[src/rtl/vector_vcr_writeback.sv]
// VCR write-back stage: aligns compare type with result, packs lane codes,
// buffers them in a small FIFO and drains into the condition register.
package valu_pkg;
  typedef enum logic [1:0] {
    FULL  = 2'd0,
    HALF  = 2'd1,
    UNDEF = 2'd2
  } elem_type_e;
endpackage

module vector_vcr_writeback
  import valu_pkg::*;
#(
  parameter int NUM_ELEMS = 8,
  parameter int ELEM_SIZE = 16,
  parameter int DEPTH     = 2
) (
  input  logic                   clk,
  input  logic                   reset_n,
  input  logic                   issue,
  input  elem_type_e             elem_type,
  input  logic                   result_avail,
  input  logic                   write_vcr,
  input  logic [2*NUM_ELEMS-1:0] cmp_lt,
  input  logic [2*NUM_ELEMS-1:0] cmp_gt,
  input  logic                   wb_stall,
  output logic                   ready,
  output logic                   vcr_pending,
  output logic [4*NUM_ELEMS-1:0] vcr,
  output logic                   vcr_we,
  output logic                   err
);

  localparam int LANES = 2 * NUM_ELEMS;
  localparam int GRP   = (ELEM_SIZE / 8 < 1) ? 1 : ELEM_SIZE / 8;
  localparam int VW    = 2 * LANES;
  localparam int PW    = (DEPTH > 1) ? $clog2(DEPTH) : 1;
  localparam int CW    = $clog2(DEPTH + 2) + 1;

  elem_type_e      type_q, type_d;
  logic [VW-1:0]   mem_q [DEPTH];
  logic [VW-1:0]   mem_d [DEPTH];
  logic [PW-1:0]   wr_ptr_q, wr_ptr_d;
  logic [PW-1:0]   rd_ptr_q, rd_ptr_d;
  logic            full_q, full_d;
  logic            empty_q, empty_d;
  logic [CW-1:0]   cnt_q, cnt_d;
  logic [VW-1:0]   vcr_q, vcr_d;
  logic            vcr_we_q, vcr_we_d;
  logic            err_q, err_d;

  logic [VW-1:0]   code;
  logic            cerr;
  logic            pop;
  logic            push;
  logic            ret_nw;
  logic            inc;

  function automatic logic [PW-1:0] nxt_ptr(input logic [PW-1:0] p);
    return (p == PW'(DEPTH - 1)) ? '0 : p + 1'b1;
  endfunction

  always_comb begin
    code = '0;
    cerr = 1'b0;
    unique case (type_q)
      HALF: begin
        for (int j = 0; j < LANES; j++) begin
          code[2*j +: 2] = {cmp_lt[j], cmp_gt[j]};
          cerr = cerr | (cmp_lt[j] & cmp_gt[j]);
        end
      end
      FULL: begin
        for (int j = 0; j < LANES; j++) begin
          code[2*j +: 2] = {cmp_lt[j - (j % GRP)], cmp_gt[j - (j % GRP)]};
          if (j % GRP == 0)
            cerr = cerr | (cmp_lt[j] & cmp_gt[j]);
        end
      end
      default: begin
        code = '1;
        cerr = 1'b1;
      end
    endcase
  end

  // A pop this cycle frees a slot, so back-to-back issue can sustain.
  assign pop         = !empty_q && !wb_stall;
  assign push        = result_avail && write_vcr && (!full_q || pop);
  assign ret_nw      = result_avail && !write_vcr;
  assign ready       = cnt_q < (CW'(DEPTH) + CW'(pop));
  assign inc         = issue && ready;
  assign vcr_pending = cnt_q != '0;

  always_comb begin
    mem_d    = mem_q;
    wr_ptr_d = wr_ptr_q;
    rd_ptr_d = rd_ptr_q;
    full_d   = full_q;
    empty_d  = empty_q;
    if (push) begin
      mem_d[wr_ptr_q] = code;
      wr_ptr_d        = nxt_ptr(wr_ptr_q);
    end
    if (pop)
      rd_ptr_d = nxt_ptr(rd_ptr_q);
    if (push && !pop) begin
      empty_d = 1'b0;
      full_d  = nxt_ptr(wr_ptr_q) == rd_ptr_q;
    end else if (pop && !push) begin
      full_d  = 1'b0;
      empty_d = nxt_ptr(rd_ptr_q) == wr_ptr_q;
    end
  end

  always_comb begin
    type_d   = inc ? elem_type : type_q;
    cnt_d    = cnt_q + CW'(inc) - CW'(pop) - CW'(ret_nw);
    vcr_d    = pop ? mem_q[rd_ptr_q] : vcr_q;
    vcr_we_d = pop;
    err_d    = err_q | (result_avail & cerr);
  end

  always_ff @(posedge clk or negedge reset_n) begin
    if (!reset_n) begin
      type_q   <= FULL;
      for (int i = 0; i < DEPTH; i++)
        mem_q[i] <= '0;
      wr_ptr_q <= '0;
      rd_ptr_q <= '0;
      full_q   <= 1'b0;
      empty_q  <= 1'b1;
      cnt_q    <= '0;
      vcr_q    <= '0;
      vcr_we_q <= 1'b0;
      err_q    <= 1'b0;
    end else begin
      type_q   <= type_d;
      mem_q    <= mem_d;
      wr_ptr_q <= wr_ptr_d;
      rd_ptr_q <= rd_ptr_d;
      full_q   <= full_d;
      empty_q  <= empty_d;
      cnt_q    <= cnt_d;
      vcr_q    <= vcr_d;
      vcr_we_q <= vcr_we_d;
      err_q    <= err_d;
    end
  end

  assign vcr    = vcr_q;
  assign vcr_we = vcr_we_q;
  assign err    = err_q;

endmodule

[config.mk]
export PLATFORM = asap7
export DESIGN_NAME = vector_vcr_writeback
export DESIGN_NICKNAME = d
export VERILOG_FILES = /design/src/rtl/vector_vcr_writeback.sv
export SDC_FILE = /design/constraint.sdc
export NUM_CORES = 1
export LEC_CHECK = 0
export BUFFER_PORTS_ARGS = -buffer_cell BUFx4_ASAP7_75t_R
export CORE_ASPECT_RATIO = 1.25
export CORE_MARGIN = 1.5
export CORE_UTILIZATION = 59
export CORNER = TC
export CTS_CLUSTER_DIAMETER = 40
export DETAILED_ROUTE_END_ITERATION = 8
export GPL_TIMING_DRIVEN = 0
export PLACE_DENSITY = 0.79
export SLEW_MARGIN = 5
export SYNTH_ARGS = -nofsm -noshare
export SYNTH_HDL_FRONTEND = slang
export SYNTH_SLANG_ARGS = --single-unit
[constraint.sdc]
# times in ps, capacitances in fF
create_clock -name clk -period 350 [get_ports clk]
set_input_delay 70 -clock clk [delete_from_list [all_inputs] [get_ports clk]]
set_output_delay 70 -clock clk [all_outputs]
set_load 1 [all_outputs]
==> results of run 1 <==
sequential cells by signal (all words and copies together), names as in the netlist, 2 cells and up:
| signal | flops |
|---|---|
| cnt_q | 3 |
| mem_q | 64 |
| type_q | 2 |
| vcr | 32 |
report_power, final:
part           switching (W)  leakage, nW  internal, W
registers           0.000117         20.2     0.000629
clock network       0.000113         1.92    0.0000727
logic               0.000453         46.7     0.000425
area by class of cell:
cell class,count,area (um^2)
repair buffers,80,8.78
clock buffers,11,1.30
inverters,109,4.81
plain buffers,49,4.45
fillers,711,36.2
well taps,96,2.80
clock inverters,3,0.467
flip-flops and latches,107,40.6
multi-input cells,299,32.5
tie cells,107,4.68
logic make-up (layout without fill, tap and decap cells):
group / count (synthesis) / in the layout / synth area share [%]
other: 1 / 107 / 0.0531
AO/OA/AOI/OAI: 165 / 165 / 22.5
XOR/XNOR: 5 / 5 / 0.974
buffers and inverters: 158 / 252 / 11.2
flip-flops: 107 / 107 / 49.3
adder cells (fa/ha/maj): 1 / 1 / 0.248
AND/OR/NAND/NOR: 128 / 128 / 15.7
metrics by stage:
stage / setup TNS, ps / hold slack (ps)
floorplan: 0 / 43.3
global placement: -79.0 / 57.5
detailed placement: -98.0 / 58.3
CTS: 0 / 26.7
global route: 0 / 7.40
finish: 0 / 10.8
layer usage:
| layer | global-route usage [%] | wire (um) | up-vias | part of all wire, % |
|---|---|---|---|---|
| M7 | 0 | 0 | - | 0 |
| M6 | 0 | 0 | 0 | 0 |
| M5 | 4.01 | 99 | 0 | 5.4 |
| M4 | 3.02 | 218 | 89 | 12 |
| M3 | 21.1 | 933 | 478 | 51 |
| M2 | 22.3 | 591 | 3279 | 32 |
| M1 | - | - | 2218 | - |
worst max-delay path by stage:
stage	start	end	slack [ps]	cells past startpoint
after floorplan	empty_q	cnt_q[1]	29	7
after global placement	wb_stall	cnt_q[1]	-42	9
after detailed placement	wb_stall	cnt_q[1]	-47	9
after CTS	empty_q	cnt_q[1]	5	8
after global routing	empty_q	cnt_q[1]	12	8
final	empty_q	cnt_q[1]	21	8
cell usage in the layout (no fill, tap or decap), types with 2 or more instances in the layout:
cell type	count
AND5x1	32
BUFx24	2
OA211x2	49
AO221x1	3
INVx3	2
AND4x1	32
NAND2x1	50
AO22x1	3
XNOR2x2	3
XOR2x2	2
TIEHIx1	107
BUFx3	15
AND3x1	3
AOI21x1	67
AO21x1	37
INVx2	3
BUFx4	84
BUFx2	32
INVx1	106
DFFASRHQNx1	107
BUFx12f	3
AND2x2	6
what timing repair did:
item,4_1_cts,5_1_grt
resized for setup,1,0
cloned,0,0
setup buffers,1,1
endpoints found under the setup margin,2,1
hold buffers,0,1
endpoints found under the hold margin,0,5
pin swaps,1,1
==> impl_metrics.json, run 1 <==
{
  "postRouteAntennaNets": 0,
  "start_util_pct": 60.3,
  "vias": 6064,
  "crit_path_end_kind": "register",
  "grt_pass1_vias": 5722,
  "postPlaceCellArea_um2": 97.4,
  "clkSinkCount": 107,
  "worst_slack_ps": 21.4,
  "worstPathArrival_ps": 379,
  "portBuffers": 75,
  "period_needed_ps": 329,
  "gp_congestion": 0.602,
  "drc_errors": 0,
  "cpMaxStageDelayCell": "FAx1",
  "dr.pass1.iters": 4,
  "diodes": 0,
  "async_flop_share_pct": 100,
  "cts_tree": "built",
  "totalWireLength_um": 1840,
  "fp.dieH_um": 16.2,
  "worst_pin_slew_ps": 69.2,
  "ff2ff_setup_slack_ps": 21,
  "clock_path_buffers": 2,
  "yosysWarnings": 1,
  "path_cells": "AND2x2 > INVx2 > BUFx3 > FAx1 > BUFx3 > INVx1 > AND3x1 > XNOR2x2",
  "num_io_pins": 76,
  "cp_common_cell": "BUFx3",
  "slew_headroom_pct": 78.4,
  "fin_cells": 861,
  "grt_pass1_wl_um": 2910,
  "yosys_most_used_dff": "DFFASRHQNx1",
  "hp-class": "primary input to async pin",
  "drtIter0Drc": 144,
  "ys_ff_latch": 107,
  "gr-usage-all-layers_pct": 10.3,
  "crit_path_max_incr_delay_ps": 66,
  "cts.clk_slew.worst_paths_ps": 29,
  "post_drt_wl_per_cell_um": 2.14,
  "hold_violations": 0,
  "syn_area_per_cell_um2": 0.146,
  "critical_path.top_delay_family": "buffers and inverters",
  "clock.fmax_mhz": 3040,
  "place_ws_ps": -47.5,
  "rsz0062_at_grt": "no",
  "slew_violations": 0,
  "postLayoutCellArea_um2": 100,
  "ir_drop_mv": 7.25,
  "clk_latency_ps": 66,
  "total_power_w": 0.00181,
  "worstSetupPathType": "register to register",
  "htreeDepth": 3,
  "avgViaCountPerCell": 7.04,
  "synth_area_um2": 82.3,
  "cts-buffers-inserted": 9,
  "r2r_start": "empty_q",
  "synth_area_leaders": "DFFASRHQNx1 49%, AOI21x1 9.5%, OA211x2 6.9%",
  "crit_buf_inv": 4,
  "maxCapViolations": 0,
  "synth_top_area_share_pct": 49.3,
  "r2r_end": "cnt_q[1]",
  "cp.required_ps": 401,
  "reg2regPathDepth": 8,
  "ys_seq_area_share_pct": 49.3,
  "setup_viol": 0,
  "dieArea_um2": 220,
  "final_net_count": 803,
  "drive_gt1_share_pct": 28.0,
  "cp-start-kind": "register",
  "yosysUniqueCellTypes": 33,
  "grt_max_degree": 108,
  "num_rows": 48,
  "synthTopCellsByCount": "107 x DFFASRHQNx1, 107 x INVx1, 67 x AOI21x1",
  "finalCritPeriodShare_pct": 93.9,
  "dp.cells": 842,
  "p_per_area_nw_per_um2": 18000,
  "place_hpwl_um": 1420,
  "power.leakage_nw": 68.9,
  "clockRootBuffer": "BUFx4",
  "syn_inst": 565,
  "grt_overflow": 0,
  "synthToLayoutAreaGrowth_pct": 21.9,
  "synth_top_area_cell": "DFFASRHQNx1",
  "post-route-util_pct": 73.5,
  "core_um2": 136,
  "die_x_um": 13.6,
  "skew_ps": 4.98,
  "status": "finished clean",
  "critPathMaxFanout": 10
}
Note: power is estimated with default switching activity, not from simulation.
==> run 2, diff against run 1 <==
--- a/config.mk
+++ b/config.mk
@@ -10,6 +10,7 @@
 export CORE_MARGIN = 1.5
 export CORE_UTILIZATION = 59
 export CORNER = TC
+export CTS_BUF_LIST = BUFx8_ASAP7_75t_R BUFx16f_ASAP7_75t_R
 export CTS_CLUSTER_DIAMETER = 40
 export DETAILED_ROUTE_END_ITERATION = 8
 export GPL_TIMING_DRIVEN = 0
==> run 2 against run 1 <==
Critical path depth unchanged. Die area is the same. Combinational power barely moved. Via count rose by 0.69%. Final cell count is 0.12% lower. Critical path type unchanged. Largest power group unchanged. First-iteration DRC count up 6.3%.
==> impl_metrics.json, run 2 (synthesis results as in run 1) <==
{
  "status": "finished clean",
  "worst_pin_slew_ps": 70.3,
  "cts_tree": "built",
  "p_per_area_nw_per_um2": 18300,
  "dr.pass1.iters": 6,
  "start_util_pct": 60.3,
  "final_net_count": 802,
  "grt_pass1_wl_um": 2910,
  "most-common-layout-cells": "107 x DFFASRHQNx1, 107 x TIEHIx1, 106 x INVx1",
  "num_io_pins": 76,
  "clk_latency_ps": 56,
  "num_rows": 48,
  "vias": 6106,
  "cts-buffers-inserted": 9,
  "total_power_w": 0.00185,
  "post-route-util_pct": 73.8,
  "maxCapViolations": 0,
  "largest_reg_flops": 64,
  "skew_ps": 3.73,
  "clock_path_buffers": 2,
  "grt_pass1_vias": 5711,
  "critPathMaxFanout": 10,
  "drtIter0Drc": 153,
  "cp-start-kind": "register",
  "slew_violations": 0,
  "htreeDepth": 3,
  "hp-class": "primary input to async pin",
  "drc_errors": 0,
  "fin_cells": 860,
  "dieArea_um2": 220,
  "grt_max_degree": 108,
  "worstPathArrival_ps": 379,
  "portBuffers": 75,
  "fp.dieH_um": 16.2,
  "worstSetupPathType": "register to register",
  "synthToLayoutAreaGrowth_pct": 22.4,
  "place_hpwl_um": 1420,
  "postLayoutCellArea_um2": 101,
  "power.leakage_nw": 69.6,
  "clockRootBuffer": "BUFx8",
  "die_x_um": 13.6,
  "drive_gt1_share_pct": 27.9,
  "gr-usage-all-layers_pct": 10.3,
  "r2r_start": "empty_q",
  "seq_area_um2": 40.6,
  "post_drt_wl_per_cell_um": 2.15,
  "hold_violations": 0,
  "ir_drop_mv": 7.98,
  "finalCritPeriodShare_pct": 93.6,
  "largest_register": "mem_q",
  "core_um2": 136,
  "cts.clk_slew.worst_paths_ps": 19,
  "clkSinkCount": 107,
  "setup_viol": 0,
  "startpoint": "empty_q",
  "avgViaCountPerCell": 7.10,
  "postPlaceCellArea_um2": 97.4,
  "dp.cells": 842,
  "period_needed_ps": 328,
  "crit_path_end_kind": "register",
  "grt_overflow": 0,
  "clock.fmax_mhz": 3050,
  "totalWireLength_um": 1850,
  "final.fill_count": 705,
  "multi_input_area_um2": 32.5,
  "diodes": 0,
  "slew_headroom_pct": 78.0,
  "gp_congestion": 0.602,
  "postRouteAntennaNets": 0,
  "rsz0062_at_grt": "no",
  "cp.required_ps": 401
}
## run 2: cell count changes in the layout (fill, tap and decap cells not counted)
| cell | change |
|---|---|
| INVx2 | +1 |
| BUFx10 | -1 |
| BUFx8 | +9 |
| BUFx4 | -9 |
| BUFx2 | -1 |
## run 2: critical path: stages, from the launching register on
cell and delay, ps:
DFFASRHQNx1 59, AND2x2 36, INVx2 26, BUFx3 35, FAx1 66, BUFx3 27, INVx1 9, AND3x1 25
XNOR2x2 36
## run 2: power breakdown
part | internal, W | switching (W) | leakage [nW] | total, W
clock network | 0.000102 | 0.000117 | 2.73 | 0.000220
registers | 0.000632 | 0.000117 | 20.2 | 0.000749
logic | 0.000425 | 0.000453 | 46.6 | 0.000878
total | 0.00116 | 0.000688 | 69.6 | 0.00185
## run 2: area by class of cell
type | count | share of cell area, %
multi-input cells | 299 | 32.2
tie cells | 107 | 4.65
clock buffers | 10 | 1.74
plain buffers | 49 | 4.41
clock inverters | 4 | 0.521
flip-flops and latches | 107 | 40.3
well taps | 96 | 2.78
repair buffers | 79 | 8.64
inverters | 109 | 4.78
## run 2: repair_timing
item | 4_1_cts | 5_1_grt
hold buffers | 0 | 0
pin swaps | 1 | 1
gates resized for setup | 1 | 0
setup endpoints to repair | 2 | 1
setup buffers | 1 | 1
## run 2: through the flow
| step | setup slack [ps] | TNS (ps) | hold WS (ps) |
|---|---|---|---|
| final | 22.2 | 0 | 9.82 |
| after global routing | 12.8 | 0 | 7.73 |
| after CTS | 5.27 | 0 | 40.2 |
| after detailed placement | -47.5 | -98.0 | 58.3 |
| after global placement | -41.8 | -79.0 | 57.5 |
| after floorplan | 29.0 | 0 | 43.3 |
## run 2: final timing paths
path / cells after the start / slack (ps) / end
max in group asynchronous: 3 / 234 / vcr[1]
worst max register to register: 8 / 22 / cnt_q[1]
min in group clk: 2 / 42 / type_q[0]
worst max-delay path: 8 / 22 / cnt_q[1]
worst min-delay path: 1 / 10 / vcr[18]
worst min register to register: 1 / 57 / mem_q[1]
## run 2: layer usage
layer  GRT usage, %  routed length, um  vias up
M2             22.5                599     3301
M5             3.70                 93        4
M3             21.1                938      485
M1                -                  -     2216
M4             3.10                216      100
M7                0                  0        -
M6                0                  1        0
==> run 3, diff against run 2 <==
--- a/config.mk
+++ b/config.mk
@@ -5,6 +5,7 @@
 export SDC_FILE = /design/constraint.sdc
 export NUM_CORES = 1
 export LEC_CHECK = 0
+export ABC_AREA = 1
 export BUFFER_PORTS_ARGS = -buffer_cell BUFx4_ASAP7_75t_R
 export CORE_ASPECT_RATIO = 1.25
 export CORE_MARGIN = 1.5
@@ -15,6 +16,7 @@
 export DETAILED_ROUTE_END_ITERATION = 8
 export GPL_TIMING_DRIVEN = 0
 export PLACE_DENSITY = 0.79
+export REMOVE_ABC_BUFFERS = 1
 export SLEW_MARGIN = 5
 export SYNTH_ARGS = -nofsm -noshare
 export SYNTH_HDL_FRONTEND = slang
==> run 3 against run 2 <==
Synthesized cell count shrank 3.2%. Sequential power shrank 4.8%. Cell area shrank 2.9%. Critical endpoint is now mem_q[63]. Combinational power shrank 4.9%. Synthesized area shrank 3.5%. Maximum frequency shrank 3.3%. Non-clock buffer count shrank 34. Final cell count shrank 3.6%. Via count shrank 9.0%. Flip-flop and latch count is the same.
==> impl_metrics.json, run 3 <==
{
  "status": "finished clean",
  "largest_reg_flops": 64,
  "clkSinkCount": 107,
  "hp-class": "primary input to async pin",
  "post_drt_wl_per_cell_um": 2.07,
  "slew_headroom_pct": 23.4,
  "rsz0062_at_grt": "no",
  "dieArea_um2": 214,
  "largest_register": "mem_q",
  "syn_area_per_cell_um2": 0.145,
  "place_hpwl_um": 1050,
  "gr-usage-all-layers_pct": 9.73,
  "clk_latency_ps": 56,
  "num_io_pins": 76,
  "syn_inst": 547,
  "postLayoutCellArea_um2": 97.8,
  "hold_violations": 0,
  "cp.required_ps": 389,
  "worstSetupPathType": "register to register",
  "cp-start-kind": "register",
  "yosysWarnings": 1,
  "critPathMaxFanout": 36,
  "htreeDepth": 3,
  "num_rows": 47,
  "ys_seq_area_share_pct": 51.1,
  "ys_ff_latch": 107,
  "pwr-share-clk_pct": 13.5,
  "yosysUniqueCellTypes": 25,
  "swShare_pct": 35.7,
  "synth_area_um2": 79.4,
  "dp.cells": 798,
  "finalCritPeriodShare_pct": 96.8,
  "fp.dieH_um": 16.0,
  "vias": 5559,
  "synth_top_area_share_pct": 51.1,
  "postCtsHoldBufs": 0,
  "cp_common_cell": "BUFx6f",
  "period_needed_ps": 339,
  "drtIter0Drc": 84,
  "power.leakage_nw": 66.9,
  "worstPathArrival_ps": 377,
  "core_um2": 131,
  "die_x_um": 13.4,
  "p_per_area_nw_per_um2": 18300,
  "grt_pass1_vias": 5260,
  "grt_overflow": 0,
  "slew_violations": 0,
  "grt_pass1_wl_um": 2710,
  "fin_cells": 829,
  "skew_ps": 3.81,
  "grt_max_degree": 108,
  "postRouteAntennaNets": 0,
  "cts-buffers-inserted": 9,
  "synthToLayoutAreaGrowth_pct": 23.2,
  "synth_area_leaders": "DFFASRHQNx1 51%, NAND2x1 10%, OA21x2 6.4%",
  "totalWireLength_um": 1710,
  "setup-tns-final_ps": 0,
  "drc_errors": 0,
  "p_int_w": 0.00115,
  "final_net_count": 771,
  "start_util_pct": 60.7,
  "path_cells": "INVx2 > NOR2x2 > INVx8 > AOI21x1 > BUFx6f > NAND2x2 > BUFx6f > BUFx6f > OA21x2",
  "power_frac_comb_pct": 46.6,
  "yosys_most_used_dff": "DFFASRHQNx1",
  "async_flop_share_pct": 100,
  "cpMaxStageDelayCell": "DFFASRHQNx1",
  "diodes": 0,
  "crit_path_end_kind": "register",
  "synthTopCellsByCount": "107 x DFFASRHQNx1, 93 x NAND2x1, 87 x INVx1",
  "postPlaceCellArea_um2": 93.0,
  "crit_buf_inv": 5,
  "maxCapViolations": 0,
  "synth_most_common_cell": "DFFASRHQNx1",
  "total_power_w": 0.00179,
  "dr.pass1.iters": 2,
  "avgViaCountPerCell": 6.71,
  "portBuffers": 75,
  "gp_congestion": 0.547,
  "clock.fmax_mhz": 2950,
  "cts.clk_slew.worst_paths_ps": 21,
  "p_switching_w": 0.000639,
  "most-common-layout-cells": "107 x DFFASRHQNx1, 107 x TIEHIx1, 91 x NAND2x1",
  "critical_path.top_delay_family": "buffers and inverters",
  "drive_gt1_share_pct": 26.5,
  "synth_top_area_cell": "DFFASRHQNx1",
  "worst_pin_slew_ps": 245,
  "ir_drop_mv": 6.31,
  "crit_path_max_incr_delay_ps": 70,
  "setup_viol": 0,
  "clock_path_buffers": 2,
  "cts_tree": "built",
  "seqPwrFrac_pct": 39.8,
  "clockRootBuffer": "BUFx8"
}
-- run 3: cell count changes after synthesis, moves of 15 or more --
| cell | delta |
|---|---|
| OA22x2 | +15 |
| NAND2x1 | +43 |
| OA21x2 | +49 |
| OAI22x1 | +16 |
| AND4x1 | -32 |
| AND5x1 | -32 |
| AOI21x1 | -63 |
| INVx1 | -20 |
| NOR2x1 | +37 |
| OA211x2 | -49 |
-- run 3: path summary, 6_finish.rpt --
path | slack (ps) | to | from | cells after the start
max in group asynchronous | 198 | mem_q[18] | reset_n | 3
worst min register to register | 56 | err | err | 1
worst max-delay path | 11 | mem_q[63] | empty_q | 9
worst max register to register | 11 | mem_q[63] | empty_q | 9
worst min-delay path | 23 | vcr[27] | reset_n | 1
min in group clk | 38 | err | result_avail | 3
-- run 3: area by class of cell --
cell class              instances  area [um^2]
clock buffers                  12         2.10
clock inverters                 4        0.292
fillers                       684         33.0
inverters                      89         4.01
multi-input cells             322         32.9
flip-flops and latches        107         40.6
well taps                      94         2.74
tie cells                     107         4.68
repair buffers                 94         10.6
-- run 3: routing by layer --
| metal | vias up | wire length, um | GRT usage (%) |
|---|---|---|---|
| M7 | - | 0 | 0 |
| M6 | 0 | 0 | 0 |
| M5 | 0 | 68 | 3.22 |
| M4 | 77 | 206 | 2.60 |
| M3 | 438 | 878 | 19.9 |
| M2 | 3038 | 559 | 21.8 |
| M1 | 2006 | - | - |
-- run 3: kinds of logic after synthesis --
kind of cell | after synthesis | share of synthesized area, %
AO/OA/AOI/OAI | 156 | 21.7
AND/OR/NAND/NOR | 153 | 17.1
buffers and inverters | 122 | 8.45
flip-flops | 107 | 51.1
XOR/XNOR | 7 | 1.41
adder cells (fa/ha/maj) | 1 | 0.257
other | 1 | 0.0551
-- run 3: power groups by stage --
stage | clock (W) | sequential, W | combinational, W
global placement | 0 | 0.000802 | 0.000741
finish | 0.000242 | 0.000713 | 0.000835
floorplan | 0 | 0.000746 | 0.000549
global route | 0.000255 | 0.000722 | 0.000873
detailed placement | 0 | 0.000733 | 0.000792
CTS | 0.000243 | 0.000713 | 0.000832
-- run 3: per-stage QoR --
stage | hold WS (ps) | setup WS (ps) | util, %
floorplan | 43.3 | -206 | -
global placement | 55.7 | -375 | 70.0
detailed placement | 56.0 | -331 | 71.1
CTS | 38.1 | 1.36 | 74.1
global route | 22.4 | 7.56 | 74.8
finish | 22.5 | 11.2 | 74.8
-- run 3: what timing repair did --
item	4_1_cts	5_1_grt
endpoints found under the hold margin	0	0
setup endpoints to repair	103	32
pin swaps	4	0
resized for setup	9	1
setup buffers	8	0
gates cloned	5	0
